This design was run with modified .lib files in place of the original ASAP7 PDK's. Gate delays, capacitances and power were changed (see the excerpt below), so these are not the results of the original ASAP7. The PDK's .lef, .gds and wire RC files are unchanged.

--- src/rtl/ship_pkg.sv ---
// ship_pkg: shared state encoding and frame timer sizing for ship_lifecycle_ctrl.
// The INVULN state exists only when SHIP_INVULN_EN is defined.
package ship_pkg;

    typedef enum logic [2:0] {
        S_IDLE      = 3'd0,
        S_SPAWN     = 3'd1,
`ifdef SHIP_INVULN_EN
        S_INVULN    = 3'd2,
`endif
        S_ALIVE     = 3'd3,
        S_EXPLODE   = 3'd4,
        S_WAIT      = 3'd5,
        S_GAME_OVER = 3'd6
    } ship_state_t;

    function automatic int timer_width(input int e, input int r, input int i);
        int m;
        m = (e > r) ? e : r;
        m = (m > i) ? m : i;
        return (m > 1) ? $clog2(m) : 1;
    endfunction

endpackage

--- src/rtl/ship_lifecycle_ctrl_if.sv ---
// ship_lifecycle_ctrl_if: keypad/collision inputs and ship datapath controls.
// master drives the raw inputs, slave is the lifecycle controller.
interface ship_lifecycle_ctrl_if #(
    parameter int LW = 2
) ();
    logic          frame_tick;
    logic          start;
    logic          collision;
    logic          thrust_btn;
    logic          fire_btn;
    logic          thrust_en;
    logic          fire_en;
    logic          ship_respawn;
    logic          ship_visible;
    logic          exploding;
    logic          game_over;
    logic [LW-1:0] lives_left;

    modport master (
        output frame_tick, start, collision, thrust_btn, fire_btn,
        input  thrust_en, fire_en, ship_respawn, ship_visible, exploding, game_over, lives_left
    );

    modport slave (
        input  frame_tick, start, collision, thrust_btn, fire_btn,
        output thrust_en, fire_en, ship_respawn, ship_visible, exploding, game_over, lives_left
    );
endinterface

--- src/rtl/ship_lifecycle_ctrl_frame_timer.sv ---
// frame_timer: frame counter cleared on state entry; done flags the tick that reaches limit.
module frame_timer #(
    parameter int TW = 7
) (
    input  logic          clk,
    input  logic          resetN,
    input  logic          clear,
    input  logic          tick,
    input  logic [TW-1:0] limit,
    output logic [TW-1:0] count,
    output logic          done
);
    always_ff @(posedge clk or negedge resetN) begin
        if (!resetN) count <= '0;
        else         count <= clear ? '0 : count + TW'(tick);
    end

    assign done = tick && (count == limit);
endmodule

--- src/rtl/ship_lifecycle_ctrl.sv ---
// ship_lifecycle_ctrl: player ship lifecycle FSM gating thrust/fire and driving sprite enables.
// Define SHIP_INVULN_EN to add the blinking post-spawn invulnerability state.
module ship_lifecycle_ctrl
    import ship_pkg::*;
#(
    parameter int LIVES          = 3,
    parameter int EXPLODE_FRAMES = 60,
    parameter int RESPAWN_FRAMES = 30,
    parameter int INVULN_FRAMES  = 120,
    parameter int BLINK_SHIFT    = 3
) (
    input logic                  clk,
    input logic                  resetN,
    ship_lifecycle_ctrl_if.slave bus
);
    localparam int LW = $clog2(LIVES + 1);
    localparam int TW = timer_width(EXPLODE_FRAMES, RESPAWN_FRAMES, INVULN_FRAMES);

    if (BLINK_SHIFT >= TW) begin : g_blink_chk
        $error("BLINK_SHIFT must index a frame timer bit");
    end

    ship_state_t   state, state_nxt;
    logic [LW-1:0] lives, lives_nxt;
    logic [TW-1:0] count, limit;
    logic          start_q, start_rise, done, active, thrust_q, fire_q;

    assign start_rise = bus.start & ~start_q;

`ifdef SHIP_INVULN_EN
    assign active           = (state == S_INVULN) || (state == S_ALIVE);
    assign limit            = (state == S_EXPLODE) ? TW'(EXPLODE_FRAMES - 1) :
                              (state == S_WAIT)    ? TW'(RESPAWN_FRAMES - 1) : TW'(INVULN_FRAMES - 1);
    assign bus.ship_visible = (state == S_ALIVE) || ((state == S_INVULN) && !count[BLINK_SHIFT]);
`else
    assign active           = (state == S_ALIVE);
    assign limit            = (state == S_EXPLODE) ? TW'(EXPLODE_FRAMES - 1) : TW'(RESPAWN_FRAMES - 1);
    assign bus.ship_visible = (state == S_ALIVE);
`endif

    frame_timer #(.TW(TW)) u_timer (
        .clk    (clk),
        .resetN (resetN),
        .clear  (state_nxt != state),
        .tick   (bus.frame_tick),
        .limit  (limit),
        .count  (count),
        .done   (done)
    );

    always_comb begin
        state_nxt = state;
        lives_nxt = lives;
        case (state)
            S_IDLE, S_GAME_OVER: if (start_rise) begin
                state_nxt = S_SPAWN;
                lives_nxt = LW'(LIVES);
            end
`ifdef SHIP_INVULN_EN
            S_SPAWN:  state_nxt = S_INVULN;
            S_INVULN: if (done) state_nxt = S_ALIVE;
`else
            S_SPAWN:  state_nxt = S_ALIVE;
`endif
            S_ALIVE: if (bus.collision) begin
                state_nxt = S_EXPLODE;
                lives_nxt = (lives != '0) ? lives - 1'b1 : lives;
            end
            S_EXPLODE: if (done) state_nxt = (lives == '0) ? S_GAME_OVER : S_WAIT;
            S_WAIT:    if (done) state_nxt = S_SPAWN;
            default:   state_nxt = S_IDLE;
        endcase
    end

    always_ff @(posedge clk or negedge resetN) begin
        if (!resetN) begin
            state    <= S_IDLE;
            lives    <= '0;
            start_q  <= 1'b0;
            thrust_q <= 1'b0;
            fire_q   <= 1'b0;
        end else begin
            state    <= state_nxt;
            lives    <= lives_nxt;
            start_q  <= bus.start;
            thrust_q <= bus.thrust_btn & active;
            fire_q   <= bus.fire_btn & active;
        end
    end

    assign bus.thrust_en    = thrust_q;
    assign bus.fire_en      = fire_q;
    assign bus.ship_respawn = (state == S_SPAWN);
    assign bus.exploding    = (state == S_EXPLODE);
    assign bus.game_over    = (state == S_GAME_OVER);
    assign bus.lives_left   = lives;
endmodule
--- src/flat_wrapper.sv ---
// flat-port wrapper written by rule: the top's interface ports become plain ports
module ship_lifecycle_ctrl_flat import ship_pkg::*;
#(
    parameter int LIVES          = 3,
    parameter int EXPLODE_FRAMES = 60,
    parameter int RESPAWN_FRAMES = 30,
    parameter int INVULN_FRAMES  = 120,
    parameter int BLINK_SHIFT    = 3
)
  (clk, resetN, bus_frame_tick, bus_start, bus_collision, bus_thrust_btn, bus_fire_btn, bus_thrust_en, bus_fire_en, bus_ship_respawn, bus_ship_visible, bus_exploding, bus_game_over, bus_lives_left);
  ship_lifecycle_ctrl_if bus_i ();
  input logic clk;
  input logic resetN;
  input wire logic [$bits(bus_i.frame_tick)-1:0] bus_frame_tick;
  input wire logic [$bits(bus_i.start)-1:0] bus_start;
  input wire logic [$bits(bus_i.collision)-1:0] bus_collision;
  input wire logic [$bits(bus_i.thrust_btn)-1:0] bus_thrust_btn;
  input wire logic [$bits(bus_i.fire_btn)-1:0] bus_fire_btn;
  output wire logic [$bits(bus_i.thrust_en)-1:0] bus_thrust_en;
  output wire logic [$bits(bus_i.fire_en)-1:0] bus_fire_en;
  output wire logic [$bits(bus_i.ship_respawn)-1:0] bus_ship_respawn;
  output wire logic [$bits(bus_i.ship_visible)-1:0] bus_ship_visible;
  output wire logic [$bits(bus_i.exploding)-1:0] bus_exploding;
  output wire logic [$bits(bus_i.game_over)-1:0] bus_game_over;
  output wire logic [$bits(bus_i.lives_left)-1:0] bus_lives_left;
  assign bus_i.frame_tick = bus_frame_tick;
  assign bus_i.start = bus_start;
  assign bus_i.collision = bus_collision;
  assign bus_i.thrust_btn = bus_thrust_btn;
  assign bus_i.fire_btn = bus_fire_btn;
  assign bus_thrust_en = bus_i.thrust_en;
  assign bus_fire_en = bus_i.fire_en;
  assign bus_ship_respawn = bus_i.ship_respawn;
  assign bus_ship_visible = bus_i.ship_visible;
  assign bus_exploding = bus_i.exploding;
  assign bus_game_over = bus_i.game_over;
  assign bus_lives_left = bus_i.lives_left;
  ship_lifecycle_ctrl #(.LIVES(LIVES), .EXPLODE_FRAMES(EXPLODE_FRAMES), .RESPAWN_FRAMES(RESPAWN_FRAMES), .INVULN_FRAMES(INVULN_FRAMES), .BLINK_SHIFT(BLINK_SHIFT)) u_core (.clk(clk), .resetN(resetN), .bus(bus_i));
endmodule
--- config.mk ---
export PLATFORM = asap7
export DESIGN_NAME = ship_lifecycle_ctrl_flat
export DESIGN_NICKNAME = d
export VERILOG_FILES = /design/src/rtl/ship_pkg.sv /design/src/rtl/ship_lifecycle_ctrl_if.sv /design/src/rtl/ship_lifecycle_ctrl_frame_timer.sv /design/src/rtl/ship_lifecycle_ctrl.sv /design/src/flat_wrapper.sv
export SDC_FILE = /design/constraint.sdc
export NUM_CORES = 1
export LEC_CHECK = 0
export ABC_CLOCK_PERIOD_IN_PS = 220
export BUFFER_PORTS_ARGS = -buffer_cell BUFx2_ASAP7_75t_R
export CORE_UTILIZATION = 40
export CORNER = TC
export DETAILED_ROUTE_END_ITERATION = 10
export PLACE_DENSITY_LB_ADDON = 0.1
export SLEW_MARGIN = 15
export SYNTH_ARGS = -nofsm -noshare
export SYNTH_HDL_FRONTEND = slang
export SYNTH_SLANG_ARGS = --single-unit
export TC_NLDM_LIB_FILES = /design/modified/asap7sc7p5t_AO_RVT_TT_nldm_211120.lib /design/modified/asap7sc7p5t_INVBUF_RVT_TT_nldm_220122.lib /design/modified/asap7sc7p5t_OA_RVT_TT_nldm_211120.lib /design/modified/asap7sc7p5t_SIMPLE_RVT_TT_nldm_211120.lib /design/modified/asap7sc7p5t_SEQ_RVT_TT_nldm_220123.lib
--- constraint.sdc ---
# times in ps, capacitances in fF
create_clock -name clk -period 220 [get_ports clk]
set_clock_uncertainty 10 [all_clocks]
set_input_delay 11 -clock clk [delete_from_list [all_inputs] [get_ports clk]]
set_output_delay 11 -clock clk [all_outputs]
set_load 2 [all_outputs]
--- asap7_excerpts/config.mk ---
# From asap7/config.mk (excerpt)
# A value set with ?= is a default, which the design's own settings replace.
export DONT_USE_CELLS          = *x1p*_ASAP7* *xp*_ASAP7*
export DONT_USE_CELLS          += SDF* ICG*
export PLACE_DENSITY ?= 0.60
export MIN_ROUTING_LAYER       ?= M2
export MIN_CLK_ROUTING_LAYER   ?= M4
export MAX_ROUTING_LAYER       ?= M7
--- asap7_excerpts/tech.lef ---
# From asap7/lef/asap7_tech_1x_201209.lef (excerpt)
LAYER M1
  TYPE ROUTING ;
  DIRECTION VERTICAL ;
  PITCH 0.036 ;
  WIDTH 0.018 ;
END M1
LAYER M2
  TYPE ROUTING ;
  DIRECTION HORIZONTAL ;
  WIDTH 0.018 ;
  PITCH 0.045 0.036 ;
END M2
LAYER M3
  TYPE ROUTING ;
  DIRECTION VERTICAL ;
  PITCH 0.036 ;
  WIDTH 0.018 ;
END M3
LAYER M4
  TYPE ROUTING ;
  DIRECTION HORIZONTAL ;
  PITCH 0.048 ;
  WIDTH 0.024 ;
END M4
LAYER M5
  TYPE ROUTING ;
  DIRECTION VERTICAL ;
  PITCH 0.048 ;
  WIDTH 0.024 ;
END M5
LAYER M6
  TYPE ROUTING ;
  DIRECTION HORIZONTAL ;
  PITCH 0.064 ;
  WIDTH 0.032 ;
END M6
LAYER M7
  TYPE ROUTING ;
  DIRECTION VERTICAL ;
  PITCH 0.064 ;
  WIDTH 0.032 ;
  TYPE ROUTING ;
  DIRECTION VERTICAL ;
END M7
# From asap7/lef/asap7sc7p5t_28_R_1x_220121a.lef (excerpt)
SITE asap7sc7p5t
  CLASS CORE ;
  SIZE 0.054 BY 0.270 ;
END asap7sc7p5t
--- asap7_excerpts/setRC.tcl ---
# From asap7/setRC.tcl (excerpt)
# Resistance in kohm and capacitance in fF, per um of wire. Final timing uses extracted values instead.
set_layer_rc -layer M2 -resistance 4.62311E-02 -capacitance 1.84542E-01
set_layer_rc -layer M3 -resistance 3.63251E-02 -capacitance 1.53955E-01
set_layer_rc -layer M4 -resistance 2.03083E-02 -capacitance 1.89434E-01
set_layer_rc -layer M5 -resistance 1.93005E-02 -capacitance 1.71593E-01
set_layer_rc -layer M6 -resistance 1.18619E-02 -capacitance 1.76146E-01
set_layer_rc -layer M7 -resistance 1.25311E-02 -capacitance 1.47030E-01
set_wire_rc -signal -resistance 3.23151E-02 -capacitance 1.73323E-01
set_wire_rc -clock -resistance 5.13971E-02 -capacitance 1.44549E-01
--- asap7_excerpts/modified/cells.lib ---
/* Modified .lib (not the original ASAP7 values) */
/* An excerpt, not the whole library; the values are the modified ones that the flow read. Cells:
   for some kinds of gate, the type with the most total area after synthesis of the first run. Some
   cells of the worst setup path after layout of the first run are included. Delay tables are given
   for some arcs of that path, cut to the rows and columns near its slews and loads. Of an arc's
   conditions, only those that set its delay on the path are kept. The other tables are samples, cut
   to their first index points. Units and nominal conditions, the same in each file, are given once.
   Other cells, attributes and tables are omitted. */
/* /design/modified/asap7sc7p5t_AO_RVT_TT_nldm_211120.lib (modified) */
library (asap7sc7p5t_AO_RVT_TT_nldm_211120) {
  delay_model : table_lookup;
  capacitive_load_unit (1,ff);
  leakage_power_unit : "1pW";
  time_unit : "1ps";
  voltage_unit : "1V";
  input_threshold_pct_fall : 50;
  input_threshold_pct_rise : 50;
  nom_voltage : 0.7;
  output_threshold_pct_fall : 50;
  output_threshold_pct_rise : 50;
  slew_lower_threshold_pct_fall : 10;
  slew_lower_threshold_pct_rise : 10;
  slew_upper_threshold_pct_fall : 90;
  slew_upper_threshold_pct_rise : 90;
  lu_table_template (delay_template_7x7_x1) {
    variable_1 : input_net_transition;
    variable_2 : total_output_net_capacitance;
  }
  cell (AO21x1_ASAP7_75t_R) {
    area : 0.08748;
    leakage_power () {
      value : 50.9599;
    }
    pin (Y) {
      direction : output;
      function : "(A1 * A2) + (B)";
    }
    pin (A1) {
      direction : input;
      capacitance : 0.472621;
    }
    pin (A2) {
      direction : input;
      capacitance : 0.484517;
    }
    pin (B) {
      direction : input;
      capacitance : 0.485126;
    }
  }
  cell (AO221x1_ASAP7_75t_R) {
    area : 0.1458;
    pin (Y) {
      direction : output;
      function : "(A1 * A2) + (B1 * B2) + (C)";
      timing () {
        related_pin : "B2";
        timing_sense : positive_unate;
        timing_type : combinational;
        when : "(A1 * !A2 * B1 * !C)";
        cell_rise (delay_template_7x7_x1) {
          index_1 ("5, 10");
          index_2 ("0.72, 1.44");
          values ( \
            "14.2285, 16.5536", \
            "14.8994, 17.2214" \
          );
        }
      }
    }
    pin (A1) {
      direction : input;
      capacitance : 0.401123;
    }
    pin (A2) {
      direction : input;
      capacitance : 0.371965;
    }
    pin (B1) {
      direction : input;
      capacitance : 0.440161;
    }
    pin (B2) {
      direction : input;
      capacitance : 0.412211;
    }
    pin (C) {
      direction : input;
      capacitance : 0.409409;
    }
  }
}
/* /design/modified/asap7sc7p5t_INVBUF_RVT_TT_nldm_220122.lib (modified) */
library (asap7sc7p5t_INVBUF_RVT_TT_nldm_211120) {
  lu_table_template (delay_template_7x7_x1) {
    variable_1 : input_net_transition;
    variable_2 : total_output_net_capacitance;
  }
  cell (BUFx6f_ASAP7_75t_R) {
    area : 0.1458;
    leakage_power () {
      value : 343.788;
    }
    pin (Y) {
      direction : output;
      function : "A";
      timing () {
        related_pin : "A";
        timing_sense : positive_unate;
        timing_type : combinational;
        cell_rise (delay_template_7x7_x1) {
          index_1 ("5, 10, 20");
          index_2 ("2.88, 5.76, 11.52");
          values ( \
            "12.1918, 14.2016, 17.7312", \
            "13.6285, 15.6342, 19.1688", \
            "16.3722, 18.3697, 21.8897" \
          );
        }
      }
    }
    pin (A) {
      direction : input;
      capacitance : 0.950267;
    }
  }
  cell (INVx1_ASAP7_75t_R) {
    area : 0.04374;
    leakage_power () {
      value : 43.485;
    }
    pin (Y) {
      direction : output;
      function : "!A";
    }
    pin (A) {
      direction : input;
      capacitance : 0.564134;
    }
  }
  cell (INVx3_ASAP7_75t_R) {
    area : 0.0729;
    pin (Y) {
      direction : output;
      function : "!A";
      timing () {
        related_pin : "A";
        timing_sense : negative_unate;
        timing_type : combinational;
        cell_rise (delay_template_7x7_x1) {
          index_1 ("10, 20, 40");
          index_2 ("1.44, 2.88");
          values ( \
            "6.31335, 8.16378", \
            "8.38194, 10.8474", \
            "11.1551, 14.6909" \
          );
        }
      }
    }
    pin (A) {
      direction : input;
      capacitance : 1.60784;
    }
  }
}
/* /design/modified/asap7sc7p5t_OA_RVT_TT_nldm_211120.lib (modified) */
library (asap7sc7p5t_OA_RVT_TT_nldm_211120) {
  lu_table_template (delay_template_7x7_x1) {
    variable_1 : input_net_transition;
    variable_2 : total_output_net_capacitance;
  }
  cell (OA211x2_ASAP7_75t_R) {
    area : 0.11664;
    leakage_power () {
      value : 96.6521;
    }
    pin (Y) {
      direction : output;
      function : "(A1 * B * C) + (A2 * B * C)";
      timing () {
        related_pin : "C";
        timing_sense : positive_unate;
        timing_type : combinational;
        when : "(A1 * !A2 * B)";
        cell_rise (delay_template_7x7_x1) {
          index_1 ("5, 10, 20");
          index_2 ("1.44, 2.88");
          values ( \
            "17.1635, 19.7746", \
            "17.8279, 20.4446", \
            "18.9998, 21.6108" \
          );
        }
      }
    }
    pin (A1) {
      direction : input;
      capacitance : 0.395355;
    }
    pin (A2) {
      direction : input;
      capacitance : 0.418695;
    }
    pin (B) {
      direction : input;
      capacitance : 0.318988;
    }
    pin (C) {
      direction : input;
      capacitance : 0.327608;
    }
  }
}
/* /design/modified/asap7sc7p5t_SIMPLE_RVT_TT_nldm_211120.lib (modified) */
library (asap7sc7p5t_SIMPLE_RVT_TT_nldm_211120) {
  lu_table_template (delay_template_7x7_x1) {
    variable_1 : input_net_transition;
    variable_2 : total_output_net_capacitance;
  }
  power_lut_template (power_template_7x7_x1) {
    variable_1 : input_transition_time;
    variable_2 : total_output_net_capacitance;
  }
  cell (AND3x2_ASAP7_75t_R) {
    area : 0.10206;
    pin (Y) {
      direction : output;
      function : "(A * B * C)";
      timing () {
        related_pin : "B";
        timing_sense : positive_unate;
        timing_type : combinational;
        cell_rise (delay_template_7x7_x1) {
          index_1 ("5, 10, 20");
          index_2 ("2.88, 5.76");
          values ( \
            "24.7372, 30.1427", \
            "25.6337, 31.0403", \
            "27.4071, 32.809" \
          );
        }
      }
    }
    pin (A) {
      direction : input;
      capacitance : 0.661313;
    }
    pin (B) {
      direction : input;
      capacitance : 0.616902;
    }
    pin (C) {
      direction : input;
      capacitance : 0.654208;
    }
  }
  cell (AND4x2_ASAP7_75t_R) {
    area : 0.11664;
    leakage_power () {
      value : 117.355;
    }
    pin (Y) {
      direction : output;
      function : "(A * B * C * D)";
      internal_power () {
        related_pin : "D";
        rise_power (power_template_7x7_x1) {
          index_1 ("5, 10");
          index_2 ("1.44, 2.88, 5.76");
          values ( \
            "0.107185, 0.109909, 0.113805", \
            "0.105809, 0.107766, 0.112122" \
          );
        }
      }
    }
    pin (A) {
      direction : input;
      capacitance : 0.665394;
    }
    pin (B) {
      direction : input;
      capacitance : 0.617294;
    }
    pin (C) {
      direction : input;
      capacitance : 0.614525;
    }
    pin (D) {
      direction : input;
      capacitance : 0.633714;
    }
  }
  cell (NAND2x1_ASAP7_75t_R) {
    area : 0.08748;
    leakage_power () {
      value : 41.056;
    }
    pin (Y) {
      direction : output;
      function : "(!A) + (!B)";
      timing () {
        related_pin : "A";
        timing_sense : negative_unate;
        timing_type : combinational;
        cell_rise (delay_template_7x7_x1) {
          index_1 ("5, 10");
          index_2 ("0.72, 1.44");
          values ( \
            "8.09414, 10.4062", \
            "9.43215, 11.8201" \
          );
        }
      }
    }
    pin (A) {
      direction : input;
      capacitance : 1.00999;
    }
    pin (B) {
      direction : input;
      capacitance : 1.01014;
    }
  }
  cell (OR3x1_ASAP7_75t_R) {
    area : 0.08748;
    leakage_power () {
      value : 53.3447;
    }
    pin (Y) {
      direction : output;
      function : "(A) + (B) + (C)";
      timing () {
        related_pin : "B";
        timing_sense : positive_unate;
        timing_type : combinational;
        cell_fall (delay_template_7x7_x1) {
          index_1 ("10, 20");
          index_2 ("0.72, 1.44, 2.88, 5.76");
          values ( \
            "22.2851, 25.0818, 29.7133, 37.7418", \
            "24.1536, 26.9515, 31.5803, 39.61" \
          );
        }
      }
    }
    pin (A) {
      direction : input;
      capacitance : 0.68615;
    }
    pin (B) {
      direction : input;
      capacitance : 0.641552;
    }
    pin (C) {
      direction : input;
      capacitance : 0.641884;
    }
  }
  cell (TIEHIx1_ASAP7_75t_R) {
    area : 0.04374;
    leakage_power () {
      value : 0.762845;
    }
    pin (H) {
      direction : output;
      function : "1";
    }
  }
  cell (XNOR2x2_ASAP7_75t_R) {
    area : 0.16038;
    leakage_power () {
      value : 113.538;
    }
    pin (Y) {
      direction : output;
      function : "(A * B) + (!A * !B)";
      timing () {
        related_pin : "A";
        timing_sense : positive_unate;
        timing_type : combinational;
        when : "B";
        cell_rise (delay_template_7x7_x1) {
          index_1 ("5, 10");
          index_2 ("1.44, 2.88");
          values ( \
            "12.5127, 14.6244", \
            "13.1724, 15.2839" \
          );
        }
      }
      internal_power () {
        related_pin : "B";
        when : "!A";
        rise_power (power_template_7x7_x1) {
          index_1 ("5, 10");
          index_2 ("1.44, 2.88, 5.76");
          values ( \
            "0.274227, 0.278616, 0.282929", \
            "0.27201, 0.276217, 0.280372" \
          );
        }
      }
    }
    pin (A) {
      direction : input;
      capacitance : 1.17691;
    }
    pin (B) {
      direction : input;
      capacitance : 1.13782;
    }
  }
}
/* /design/modified/asap7sc7p5t_SEQ_RVT_TT_nldm_220123.lib (modified) */
library (asap7sc7p5t_SEQ_RVT_TT_nldm_220123) {
  lu_table_template (delay_template_7x7) {
    variable_1 : input_net_transition;
    variable_2 : total_output_net_capacitance;
  }
  power_lut_template (passive_power_template_7x1) {
    variable_1 : input_transition_time;
  }
  cell (DFFASRHQNx1_ASAP7_75t_R) {
    area : 0.37908;
    leakage_power () {
      value : 121.193;
    }
    pin (QN) {
      direction : output;
      function : "IQN";
      timing () {
        related_pin : "CLK";
        timing_sense : non_unate;
        timing_type : rising_edge;
        cell_rise (delay_template_7x7) {
          index_1 ("20, 40");
          index_2 ("1.44, 2.88");
          values ( \
            "42.4821, 48.3648", \
            "46.3207, 52.2109" \
          );
        }
      }
    }
    pin (CLK) {
      direction : input;
      capacitance : 0.564737;
      internal_power () {
        when : "(!D * !RESETN * !SETN * !QN)";
        rise_power (passive_power_template_7x1) {
          index_1 ("5, 10, 20");
          values ( \
            "0.267014, 0.264108, 0.259228" \
          );
        }
      }
    }
    pin (D) {
      direction : input;
      capacitance : 0.685248;
    }
    pin (RESETN) {
      direction : input;
      capacitance : 0.902544;
    }
    pin (SETN) {
      direction : input;
      capacitance : 1.31693;
    }
    ff (IQN,IQNN) {
      clear : "!SETN";
      clocked_on : "CLK";
      next_state : "!D";
      preset : "!RESETN";
    }
  }
}
Results with the modified .lib:
### Word level (Yosys, flattened, before mapping)

Cells that the tools add are included.

| storage, ports and cells | value |
|---|---|
| output and inout port bits | 8 |
| bits in registers | 15 |

| cells by class | value |
|---|---|
| bitwise gates (word level) | 4 |
| equal/unequal tests | 10 |
| reduce and logical (&&, ||, !) cells | 7 |
| add/sub/neg operators | 2 |
| muxes and demuxes | 12 |

Operators with widths:

| kind | count |
|---|---|
| $pmux 3 s5 | 1 |
| $mux 3 | 4 |
| $eq 3x3->1 const B | 3 |
| $mux 2 | 4 |
| $add 7x1->7 | 1 |
| $eq 7x7->1 | 1 |
| $mux 7 | 1 |
| $mux 6 | 1 |
| $ne 2x2->1 const B | 2 |
| $pmux 2 s2 | 1 |
| $reduce_and 4->1 | 1 |
| $reduce_bool 2->1 | 2 |
| $and 1x1->1 | 3 |
| $eq 3x1->1 const B | 1 |
| $eq 3x2->1 const B | 1 |
| $logic_not 3->1 | 1 |
| $ne 3x3->1 | 1 |
| $logic_not 2->1 | 1 |
| $ne 2x1->1 const B | 1 |
| $reduce_or 2->1 | 1 |
| $sub 2x1->2 const B | 1 |
| $logic_and 1x1->1 | 1 |
| $not 1->1 | 1 |

### Logic depth before layout (Yosys ltp)

Gate-level depths: netlist of the first run.

| depth | value |
|---|---|
| depth in word-level cells | 8 |
| depth in mapped cells | 8 |

### Cells and area by module

From an unflattened synthesis of the first run, not the netlist that was laid out.

| unflattened totals | value |
|---|---|
| cells, all modules | 117 |
| area, all modules | 15.790 um^2 |

Modules (own cells, without submodules):

| module | instances | seq. area each (um^2) | cells an instance | area each (um^2) |
|---|---|---|---|---|
| ship_lifecycle_ctrl | 1 | 3.033 | 68 | 8.763 |
| frame_timer | 1 | 2.654 | 49 | 7.028 |

### Worst setup path after synthesis of the first run

No wires, ideal clock.

| timing | value |
|---|---|
| path kind | flip-flop to flip-flop |
| start point | reg u_core.state[0] |
| end point | reg u_core.u_timer.count[1] |
| required time | 196.7 ps |
| path slack | 14.0 ps |
| data arrival time | 182.6 ps |
| cell stages (with the launch flop) | 8 |
| buffers on the path | 0 |
| clock period less this slack | 206.0 ps |
| cells stage by stage | DFFASRHQNx1 -> INVx4 -> OR3x1 -> INVx3 -> AO221x1 -> OA211x2 -> AND3x2 -> AND4x2 |

| between the ends | value |
|---|---|
| elaborated cells on any way between the ends | 17 |
| classes of those cells | eq/ne (7); mux (7); reduce/logical (3) |

RTL lines:

| item | RTL line | RTL |
|---|---|---|
| start, declared | ship_lifecycle_ctrl.sv:23 | `ship_state_t state, state_nxt;` |
| start signal, assigned | ship_lifecycle_ctrl.sv:83 | `state <= state_nxt;` |
| $eq 3x3->1 | n/a |  |
| via bus_game_over | flat_wrapper.sv:24 | `output wire logic [$bits(bus_i.game_over)-1:0] bus_game_over;` |
| $reduce_or 2->1 | ship_lifecycle_ctrl.sv:54 | `case (state)` |
| $pmux 3 s5 | ship_lifecycle_ctrl.sv:54 |  |
| $ne 3x3->1 | ship_lifecycle_ctrl.sv:44 | `.clear (state_nxt != state),` |
| $mux 7 | ship_lifecycle_ctrl_frame_timer.sv:15 | `else count <= clear ? '0 : count + TW'(tick);` |
| end signal, assigned | ship_lifecycle_ctrl_frame_timer.sv:15 |  |
| end, declared | ship_lifecycle_ctrl_frame_timer.sv:10 | `output logic [TW-1:0] count,` |

The timed path passes the listed nets, and every way through them passes these cells.
A chain may end at the register's enable or synchronous reset.

### Final worst setup path of the first run

| timing | value |
|---|---|
| start point | reg u_core.state[0] |
| end point | reg u_core.u_timer.count[3] |

| between the ends | value |
|---|---|
| word-level cells in the longest chain between the ends | 8 |
| elaborated cells on any way between the ends | 17 |
| classes of those cells | eq/ne (7); mux (7); reduce/logical (3) |

RTL lines:

| item | RTL line | RTL |
|---|---|---|
| $eq 3x3->1 | ship_lifecycle_ctrl.sv:37, ship_lifecycle_ctrl.sv:54 |  |
| $mux 6 | ship_lifecycle_ctrl.sv:37 | `assign limit = (state == S_EXPLODE) ? TW'(EXPLODE_FRAMES - 1) : TW'(RESPAWN_FRAMES - 1);` |
| $eq 7x7->1 | ship_lifecycle_ctrl_frame_timer.sv:18 | `assign done = tick && (count == limit);` |
| $logic_and 1x1->1 | ship_lifecycle_ctrl_frame_timer.sv:18 |  |
| $mux 3 (on tied branches) | ship_lifecycle_ctrl.sv:70, ship_lifecycle_ctrl.sv:69 |  |
| $pmux 3 s5 | ship_lifecycle_ctrl.sv:54 |  |
| $ne 3x3->1 (*) | ship_lifecycle_ctrl.sv:44 |  |
| $mux 7 (*) | ship_lifecycle_ctrl_frame_timer.sv:15 |  |

Mark *: on every way between the ends. The rest lies on a longest branch, timed or not.

### Use of the excerpt's cells after synthesis of the first run

Instances and area:

| cell type | count | total area (um^2) |
|---|---|---|
| DFFASRHQNx1 | 15 | 5.686 |
| AND4x2 | 7 | 0.816 |
| XNOR2x2 | 4 | 0.642 |
| OR3x1 | 7 | 0.612 |
| NAND2x1 | 6 | 0.525 |
| INVx1 | 10 | 0.437 |
| AO21x1 | 4 | 0.350 |
| OA211x2 | 3 | 0.350 |
| BUFx6f | 2 | 0.292 |
| AO221x1 | 1 | 0.146 |
| AND3x2 | 1 | 0.102 |
| INVx3 | 1 | 0.073 |
| TIEHIx1 | 1 | 0.044 |
| other types (14) | 37 | 3.718 |
| total | 99 | 13.793 |

### Worst setup path after layout of the first run, arc by arc

With extracted wires. A load is pins plus wire; the timer also models wire resistance, so a delay can differ from the table's value at that load.

| start of the path | value |
|---|---|
| path kind | flip-flop to flip-flop |
| clock arrival at the launching flip-flop | 36.0 ps |

Arc by arc:

| cell type | pins | transitions | input wire delay (ps) | input transition (ps) | output load (fF) | arc delay (ps) |
|---|---|---|---|---|---|---|
| DFFASRHQNx1 | CLK -> QN | rise -> rise | 0.0 | 26.2 | 2.75 | 48.9 |
| INVx4 | A -> Y | rise -> fall | 0.2 | 26.6 | 6.08 | 12.3 |
| OR3x1 | B -> Y | fall -> fall | 1.1 | 15.3 | 2.15 | 28.3 |
| INVx3 | A -> Y | fall -> rise | 0.1 | 17.4 | 2.08 | 8.8 |
| AO221x1 | B2 -> Y | rise -> rise | 0.1 | 9.7 | 0.39 | 13.8 |
| OA211x2 | C -> Y | rise -> rise | 0.0 | 6.6 | 2.75 | 19.6 |
| AND3x2 | B -> Y | rise -> rise | 0.2 | 12.7 | 3.05 | 26.3 |
| AND4x2 | C -> Y | rise -> rise | 0.4 | 16.9 | 0.76 | 27.3 |

| end of the path | value |
|---|---|
| data arrival time | 223.5 ps |
| required time | 233.0 ps |
| path slack | 9.5 ps |

Results with the modified .lib:
==> flow_metrics.env, run 1 <==
export IMPL_status="finished clean"
export IMPL_cp_required_ps=233
export IMPL_cts_made_buffers=3
export IMPL_finalWorstSetupSlack_ps=9.50
export IMPL_grt_pass1_wl_um=428
export IMPL_ant_nets=0
export IMPL_dp_slack_ps=15.4
export IMPL_viasPerCell=5.36
export IMPL_power_density_nw_per_um2=18500
export IMPL_leakage_nw=8.39
export IMPL_cts_sinks=15
export IMPL_cap_violations=0
export IMPL_netlist_area_um2=13.8
export IMPL_worstPathMaxFanout=8
export IMPL_grt_use_m2=0.127
export IMPL_critical_path_max_stage_delay_ps=49
export IMPL_finalSetupViolations=0
export IMPL_wire_per_inst_um=1.33
export IMPL_postSynthCellCount=99
export IMPL_die_height_um=7.87
export IMPL_ir_worst_vdd_v=0.00946
export IMPL_synthSimpleGateAreaFrac=0.296
export IMPL_reg2regPathDepth=7
export IMPL_drv_slew=0
export IMPL_dieArea_um2=62.0
export IMPL_yosys_register_bits=15
export IMPL_hold_viol_final=0
export IMPL_arrival_ps=223
export IMPL_tightest_slew_ps=65.6
export IMPL_crit_buf_inv=2
export IMPL_grt_setup_unrepaired="false"
export IMPL_critPathSlowestCell="DFFASRHQNx1"
export IMPL_num_rows=21
export IMPL_use_m3=0.105
export IMPL_regToRegStartpoint="u_core.state[0]"
export IMPL_nets=153
export IMPL_startpoint="u_core.state[0]"
export IMPL_start_util=0.417
export IMPL_synth_distinct_cells=27
export IMPL_synth_compound_area_share=0.131
export IMPL_cp_depth=7
export IMPL_fmax_mhz=4750
export IMPL_hold_path_class="in2reg"
export IMPL_min_period_ps=211
export IMPL_holdWs_ps=2.08
export IMPL_overflow=0
export IMPL_slew_headroom=0.795
export IMPL_grt_start_max_net_pins=16
export IMPL_first_pass_iters=2
export IMPL_drt_iter0_markers=18
export IMPL_die_w_um=7.87
export IMPL_worst_setup_path_start_kind="flop"
export IMPL_crit_family="simple AND/OR/NAND/NOR gates"
export IMPL_drc=0
export IMPL_grt_pass1_vias=962
export IMPL_dp_final_hpwl_um=198
export IMPL_cp_cell_sequence="INVx4, OR3x1, INVx3, AO221x1, OA211x2, AND3x2, AND4x2"
export IMPL_synthAdderAreaFrac=0
export IMPL_final_util=0.541
export IMPL_synth_warnings=1
export IMPL_clkTransAtPathRegs_ps=26
export IMPL_grt_util_all_layers=0.0553
export IMPL_ys_seq_area_frac=0.412
export IMPL_finalWirelength_um=248
export IMPL_fillers=185
export IMPL_gp_congestion=0.476
export IMPL_crit_type="reg2reg"
export IMPL_drive_gt1_frac=0.503
export IMPL_port_buffers=14
export IMPL_io_pins=15
export IMPL_reg2reg_slack_ps=9
export IMPL_cts_buffer_depth=2
export IMPL_finalSetupTns_ps=0
export IMPL_htree_num_levels=1
export IMPL_syn2layout_area_growth_pct=29.6
export IMPL_finalCritPeriodShare=0.957
export IMPL_antennaDiodeCount=0
export IMPL_core_um2=33.1
export IMPL_synth_comb_area_leader="simple AND/OR/NAND/NOR gates"
export IMPL_syn_avg_cell_area_um2=0.139
export IMPL_busiest_layer="M2"
export IMPL_cts_tree="done"
export IMPL_clk_latency_ps=36
export IMPL_r2r_end="u_core.u_timer.count[3]"
export IMPL_grt_use_m4=0.0160
export IMPL_synthXorXnorAreaFrac=0.0698
export IMPL_end_kind="flop"
export IMPL_vias=1002
export IMPL_root_buffer="BUFx2"
export IMPL_endpoint="u_core.u_timer.count[3]"
-- cells by family after synthesis --
logic type                count (synthesis)
xor gates and xnor gates                  6
buffers and inverters                    19
DFF                                      15
other                                     1
and+or+nand+nor                          43
AOI/OAI and AO/OA                        15
-- registers in the layout, summed over array words and instances, names as in the netlist --
register,flops
u_core.bus.fire_en,1
u_core.bus.lives_left,2
u_core.bus.thrust_en,1
u_core.start_q,1
u_core.state,3
u_core.u_timer.count,7
-- where the power goes --
part / internal (mW) / switching [mW] / total (mW)
clock: 0.0135 / 0.0283 / 0.0417
sequential: 0.0878 / 0.0194 / 0.107
combinational: 0.0767 / 0.105 / 0.181
-- cell type report --
class | count | area (um2) | area share
multi-input cells | 64 | 6.85 | 0.383
flip-flops and latches | 15 | 5.69 | 0.318
repair buffers | 32 | 2.42 | 0.135
well taps | 42 | 1.22 | 0.0685
inverters | 15 | 0.773 | 0.0432
tie cells | 15 | 0.656 | 0.0367
clock buffers | 3 | 0.219 | 0.0122
clock inverters | 1 | 0.0437 | 0.00245
-- cell usage after synthesis --
library cell / number / area, um2
OA222x2: 1 / 0.175
OR2x2: 4 / 0.350
AND3x1: 4 / 0.350
NAND2x1: 6 / 0.525
AND4x2: 7 / 0.816
TIEHIx1: 1 / 0.0437
XOR2x2: 2 / 0.321
INVx3: 1 / 0.0729
XNOR2x2: 4 / 0.642
INVx2: 3 / 0.175
OR3x1: 7 / 0.612
BUFx2: 2 / 0.146
INVx4: 1 / 0.0875
INVx1: 10 / 0.437
AO21x1: 4 / 0.350
AO221x1: 1 / 0.146
OR4x1: 5 / 0.510
OA211x2: 3 / 0.350
DFFASRHQNx1: 15 / 5.69
AOI21x1: 2 / 0.233
AND2x2: 8 / 0.700
AND3x2: 1 / 0.102
BUFx6f: 2 / 0.292
OR5x1: 1 / 0.117
OAI21x1: 1 / 0.117
AO211x2: 1 / 0.233
OA21x2: 2 / 0.204
-- worst register-to-register path: stages, from the launching register on --
cell and delay [ps]:
DFFASRHQNx1 49, INVx4 12, OR3x1 29, INVx3 9
AO221x1 14, OA211x2 20, AND3x2 26, AND4x2 28
-- placed cells by master (no fill, tap or decap), drive strengths merged --
| master | n |
|---|---|
| OA21 | 2 |
| NAND2 | 6 |
| DFFASRHQN | 15 |
| OA222 | 1 |
| XOR2 | 2 |
| BUF | 35 |
| INV | 16 |
| AND4 | 7 |
| AND2 | 8 |
| OR2 | 4 |
| OR5 | 1 |
| OAI21 | 1 |
| XNOR2 | 4 |
| AO221 | 1 |
| OR3 | 7 |
| AO21 | 4 |
| AOI21 | 2 |
| AO211 | 1 |
| OR4 | 5 |
| OA211 | 3 |
| AND3 | 5 |
| TIEHI | 15 |
-- metrics by stage --
stage / cell area (um2) / power, mW / std cells
2_1_floorplan: 14.4 / 0.254 / 113
3_3_place_gp: 16.7 / 0.287 / 171
3_5_place_dp: 16.7 / 0.289 / 171
4_1_cts: 17.9 / 0.334 / 187
5_1_grt: 17.9 / 0.347 / 187
6_report: 17.9 / 0.330 / 187
-- layer usage --
layer / vias to the layer above / wire length (um)
M7: - / 0
M6: 0 / 0
M5: 0 / 10
M4: 11 / 14
M3: 33 / 117
M2: 542 / 105
M1: 416 / -
-- worst min path at each step --
stage / start / cells after the start / slack, ps / to
after floorplan: resetN / 0 / -14 / u_core.bus.fire_en
after global placement: bus_start / 1 / 9 / u_core.start_q
after detailed placement: bus_start / 1 / 9 / u_core.start_q
after CTS: bus_collision / 4 / 1 / u_core.state[0]
after global routing: bus_collision / 4 / 2 / u_core.state[0]
final: bus_collision / 4 / 2 / u_core.state[0]
-- repair_timing --
action	CTS	global route
setup buffers	0	0
hold buffers	12	0
resized for setup	0	0
endpoints found under the hold margin	25	0
No activity file was read; power rests on OpenSTA's default activity.
==> run 2: changes to the inputs <==
==> constraint.sdc (replaced) <==
# times in ps, capacitances in fF
create_clock -name clk -period 220 [get_ports clk]
set_clock_uncertainty 10 [all_clocks]
set_input_delay 22 -clock clk [delete_from_list [all_inputs] [get_ports clk]]
set_output_delay 22 -clock clk [all_outputs]
set_load 2 [all_outputs]
Results with the modified .lib:
==> flow_metrics.env, run 2 (synthesis gave the netlist of run 1 again) <==
export IMPL_ant_nets=0
export IMPL_power_mw=0.329
export IMPL_drive_gt1_frac=0.482
export IMPL_min_period_ps=210
export IMPL_hold_viol_final=0
export IMPL_first_pass_iters=2
export IMPL_dp_slack_ps=15.4
export IMPL_cts_sinks=15
export IMPL_root_buffer="BUFx2"
export IMPL_crit_type="reg2reg"
export IMPL_start_util=0.417
export IMPL_wire_per_inst_um=1.33
export IMPL_overflow=0
export IMPL_grt_start_max_net_pins=16
export IMPL_drc=0
export IMPL_end_kind="flop"
export IMPL_syn2layout_area_growth_pct=26.4
export IMPL_grt_util_all_layers=0.0542
export IMPL_gp_congestion=0.476
export IMPL_slew_headroom=0.799
export IMPL_grt_setup_unrepaired="false"
export IMPL_cts_tree="done"
export IMPL_vias=977
export IMPL_finalSetupViolations=0
export IMPL_num_rows=21
export IMPL_drv_slew=0
export IMPL_final_cell_mix="23 x BUFx2, 15 x DFFASRHQNx1, 15 x TIEHIx1"
export IMPL_viasPerCell=5.40
export IMPL_drt_iter0_markers=23
export IMPL_arrival_ps=223
export IMPL_status="finished clean"
export IMPL_die_w_um=7.87
export IMPL_worst_setup_path_start_kind="flop"
export IMPL_finalWirelength_um=241
export IMPL_cts_made_buffers=3
export IMPL_hold_buffers=6
export IMPL_fmax_mhz=4750
export IMPL_finalCritPeriodShare=0.957
export IMPL_htree_num_levels=1
export IMPL_io_pins=15
export IMPL_port_buffers=14
export IMPL_tightest_slew_ps=64.3
export IMPL_dieArea_um2=62.0
export IMPL_power_density_nw_per_um2=18900
export IMPL_largest_reg_flops=7
export IMPL_clkTransAtPathRegs_ps=26
export IMPL_final_util=0.527
export IMPL_worstPathMaxFanout=8
export IMPL_top_register="u_core.u_timer.count"
export IMPL_cts_resized=0
export IMPL_cp_required_ps=233
export IMPL_hold_path_class="in2reg"
export IMPL_layout_commonest_cell="BUFx2"
export IMPL_grt_pass1_wl_um=418
export IMPL_antennaDiodeCount=0
export IMPL_clk_latency_ps=36
export IMPL_die_height_um=7.87
export IMPL_grt_pass1_vias=948
export IMPL_ir_worst_vdd_v=0.00944
export IMPL_leakage_nw=8.04
export IMPL_cap_violations=0
export IMPL_postCtsSetupBuffers=0
export IMPL_nets=147
export IMPL_core_um2=33.1
export IMPL_finalWorstSetupSlack_ps=9.56
export IMPL_finalSetupTns_ps=0
export IMPL_dp_final_hpwl_um=198
export IMPL_cts_buffer_depth=2
## run 2: cell count changes in the layout (fill, tap and decap cells not counted), sizes merged
cell / previous run / this run
BUF: 35 / 29
## run 2: area by class of cell
type | count | area [um2]
Inverter | 15 | 0.773
Tie cell | 15 | 0.656
Tap cell | 42 | 1.22
Fill cell | 183 | 15.6
Multi-Input combinational cell | 64 | 6.85
Clock buffer | 3 | 0.219
Timing Repair Buffer | 26 | 1.98
Clock inverter | 1 | 0.0437
Sequential cell | 15 | 5.69
## run 2: where the power goes
part | switching, mW | total [mW] | internal (mW)
Combinational | 0.104 | 0.180 | 0.0755
Clock | 0.0281 | 0.0416 | 0.0135
Sequential | 0.0194 | 0.107 | 0.0878
Total | 0.152 | 0.329 | 0.177
## run 2: per-layer routing
metal	GRT usage	wire, um	vias up
M1	-	-	404
M2	0.122	101	524
M3	0.105	114	38
M4	0.0167	14	11
M5	0.0238	11	0
M6	0	0	0
M7	0	0	-
## run 2: final timing paths
check / from / to / slack, ps / depth (start not counted)
worst max-delay path: u_core.state[0] / u_core.u_timer.count[3] / 10 / 7
worst min-delay path: bus_collision / u_core.state[0] / 0.8 / 3
worst max register to register: u_core.state[0] / u_core.u_timer.count[3] / 10 / 7
worst min register to register: u_core.start_q / u_core.state[1] / 43 / 3
max in group asynchronous: resetN / u_core.u_timer.count[4] / 173 / 3
min in group asynchronous: resetN / u_core.start_q / 9 / 3
## run 2: metrics by stage
stage | area, um2 | hold WS (ps) | cells
final | 17.4 | 0.821 | 181
after global routing | 17.4 | 0.710 | 181
after detailed placement | 16.7 | 20.1 | 171
after floorplan | 14.4 | -2.60 | 113
after global placement | 16.7 | 19.7 | 171
after CTS | 17.4 | 0.167 | 181
## run 2: critical path, stage by stage (launching register included)
cell	delay (ps)
DFFASRHQNx1	49
INVx4	12
OR3x1	28
INVx3	9
AO221x1	14
OA211x2	20
AND3x2	26
AND4x2	27
==> run 3: changes to the inputs <==
- ABC_AREA: default -> 1
- CORE_ASPECT_RATIO: default -> 1.75
Results with the modified .lib:
==> flow_metrics.env, run 3 <==
export IMPL_crit_type="reg2reg"
export IMPL_vias=955
export IMPL_slew_headroom=0.791
export IMPL_crit_family="flip-flops"
export IMPL_ys_seq_area_frac=0.400
export IMPL_die_height_um=9.89
export IMPL_fillers=224
export IMPL_cts_made_buffers=3
export IMPL_finalWorstSetupSlack_ps=15.5
export IMPL_final_util=0.538
export IMPL_p_clk_frac=0.144
export IMPL_nets=145
export IMPL_seq_area_um2=5.69
export IMPL_wire_per_inst_um=1.28
export IMPL_status="finished clean"
export IMPL_hold_path_class="in2reg"
export IMPL_worst_setup_path_start_kind="flop"
export IMPL_core_um2=33.5
export IMPL_cap_violations=0
export IMPL_syn2layout_area_growth_pct=26.7
export IMPL_cp_cell_sequence="INVx5, AND3x1, AND3x1, AOI21x1, XOR2x2, OAI21x1, AOI211x1"
export IMPL_root_buffer="BUFx2"
export IMPL_tightest_slew_ps=66.7
export IMPL_cts_sinks=15
export IMPL_holdWs_ps=2.32
export IMPL_drc=0
export IMPL_finalWirelength_um=247
export IMPL_ys_flop_type="DFFASRHQNx1"
export IMPL_cts_buffer_depth=2
export IMPL_critPathSlowestCell="DFFASRHQNx1"
export IMPL_layout_commonest_cell="BUFx2"
export IMPL_switching_share=0.509
export IMPL_ys_async_sr_fraction=1.00
export IMPL_hold_viol_final=0
export IMPL_synth_distinct_cells=23
export IMPL_htree_num_levels=1
export IMPL_crit_path_frequent_cell="AND3x1"
export IMPL_netSwitchingPower_mw=0.159
export IMPL_grt_start_max_net_pins=16
export IMPL_drt_iter0_markers=0
export IMPL_power_mw=0.312
export IMPL_drive_gt1_frac=0.358
export IMPL_syn_avg_cell_area_um2=0.145
export IMPL_crit_buf_inv=1
export IMPL_grt_pass1_wl_um=397
export IMPL_combPwrFrac=0.536
export IMPL_dieArea_um2=64.3
export IMPL_grt_setup_unrepaired="false"
export IMPL_leakage_nw=7.18
export IMPL_ir_worst_vdd_v=0.00437
export IMPL_ant_nets=0
export IMPL_grt_util_all_layers=0.0498
export IMPL_io_pins=15
export IMPL_yosys_cell_count_top_type="DFFASRHQNx1"
export IMPL_end_kind="flop"
export IMPL_grt_pass1_vias=991
export IMPL_synth_top_area_cell="DFFASRHQNx1"
export IMPL_finalCritPeriodShare=0.929
export IMPL_die_w_um=6.51
export IMPL_intPower_mw=0.153
export IMPL_synth_warnings=1
export IMPL_antennaDiodeCount=0
export IMPL_first_pass_iters=1
export IMPL_power_density_nw_per_um2=17300
export IMPL_arrival_ps=219
export IMPL_clkTransAtPathRegs_ps=28
export IMPL_drv_slew=0
export IMPL_clk_latency_ps=37
export IMPL_yosys_register_bits=15
export IMPL_fmax_mhz=4890
export IMPL_overflow=0
export IMPL_min_period_ps=204
export IMPL_worstPathMaxFanout=7
export IMPL_critical_path_max_stage_delay_ps=61
export IMPL_cts_tree="done"
export IMPL_dp_final_hpwl_um=206
export IMPL_final_cell_mix="24 x BUFx2, 15 x DFFASRHQNx1, 15 x TIEHIx1"
export IMPL_multi_input_area_um2=7.03
export IMPL_top_register="u_core.u_timer.count"
export IMPL_synth_commonest_cells="15 x DFFASRHQNx1, 14 x INVx1, 9 x AOI211x1, 9 x NAND2x1"
export IMPL_gp_congestion=0.551
export IMPL_cp_required_ps=234
export IMPL_synth_top_area_share=0.400
export IMPL_finalSetupTns_ps=0
export IMPL_viasPerCell=4.95
export IMPL_num_rows=28
export IMPL_netlist_area_um2=14.2
export IMPL_postSynthCellCount=98
export IMPL_finalSetupViolations=0
export IMPL_pwr_share_seq=0.320
export IMPL_synth_area_leaders="DFFASRHQNx1 40%, AOI211x1 11%, XOR2x2 7.9%, NAND2x1 5.5%, AND3x1 4.3%"
export IMPL_start_util=0.425
export IMPL_largest_reg_flops=7
export IMPL_port_buffers=14
export IMPL_dp_slack_ps=17.6
run 3: changes by cell type in the layout (fill, tap and decap cells not counted), sizes merged, moves of 5 or more:
cell    before  now
AOI211       0    9
AND4         7    0
OR4          5    0
XOR2         2    7
OR3          7    2
AND2         8    3
run 3: power groups by stage:
stage                     combinational [mW]  clock [mW]  sequential (mW)
after detailed placement               0.167           0            0.102
final                                  0.167      0.0448           0.0997
after CTS                              0.169      0.0454           0.0999
after global placement                 0.166           0            0.102
after floorplan                        0.143           0           0.0986
after global routing                   0.177      0.0472            0.101
run 3: metal layers:
layer,vias to the layer above,GRT usage,share of wire,wire [um]
M7,-,0,0,0
M6,0,0,0,0
M5,0,0.0250,0.045,11
M2,539,0.0743,0.30,75
M1,380,-,-,-
M3,25,0.121,0.60,148
M4,11,0.0164,0.045,11
run 3: cell type report:
cell class                 instances  share of cell area
multi-input combinational         61               0.390
clock buffer                       3              0.0121
inverter                          17              0.0462
timing repair buffer              25               0.104
tie                               15              0.0364
sequential                        15               0.316
tap                               56              0.0907
clock inverter                     1             0.00405
run 3: path summary, 6_finish.rpt:
check / startpoint / endpoint / slack [ps] / cells after the start
max in group asynchronous: resetN / u_core.u_timer.count[6] / 174 / 3
hold / removal: bus_thrust_btn / u_core.bus.thrust_en / 2 / 3
setup / recovery: u_core.state[2] / u_core.u_timer.count[4] / 16 / 7
min in group asynchronous: resetN / u_core.state[2] / 9 / 3
hold reg to reg: u_core.bus.lives_left[1] / u_core.bus.lives_left[1] / 28 / 1
setup reg to reg: u_core.state[2] / u_core.u_timer.count[4] / 16 / 7
run 3: cells by family (layout without fill, tap and decap cells):
family / count (synthesis) / after routing / synth area share
AOI/OAI and AO/OA: 26 / 26 / 0.233
other: 1 / 15 / 0.00308
xor gates and xnor gates: 8 / 8 / 0.0903
buffers and inverters: 21 / 46 / 0.103
and+or+nand+nor: 27 / 27 / 0.171
DFF: 15 / 15 / 0.400
run 3: worst reg2reg max path: stages, from the launching register on:
cell         delay [ps]
DFFASRHQNx1          61
INVx5                14
AND3x1               30
AND3x1               24
AOI21x1               9
XOR2x2               19
OAI21x1              15
AOI211x1             13
run 3: metrics by stage:
| step | std cells | cell area (um2) |
|---|---|---|
| 3_5_place_dp | 182 | 17.2 |
| 5_1_grt | 193 | 18.0 |
| 4_1_cts | 193 | 18.0 |
| 6_report | 193 | 18.0 |
| 2_1_floorplan | 112 | 14.8 |
| 3_3_place_gp | 182 | 17.2 |
run 3: what timing repair did:
action | in CTS | in global routing
resized for setup | 0 | 0
hold endpoints to repair | 19 | 0
setup buffers | 0 | 0
hold buffers | 7 | 0
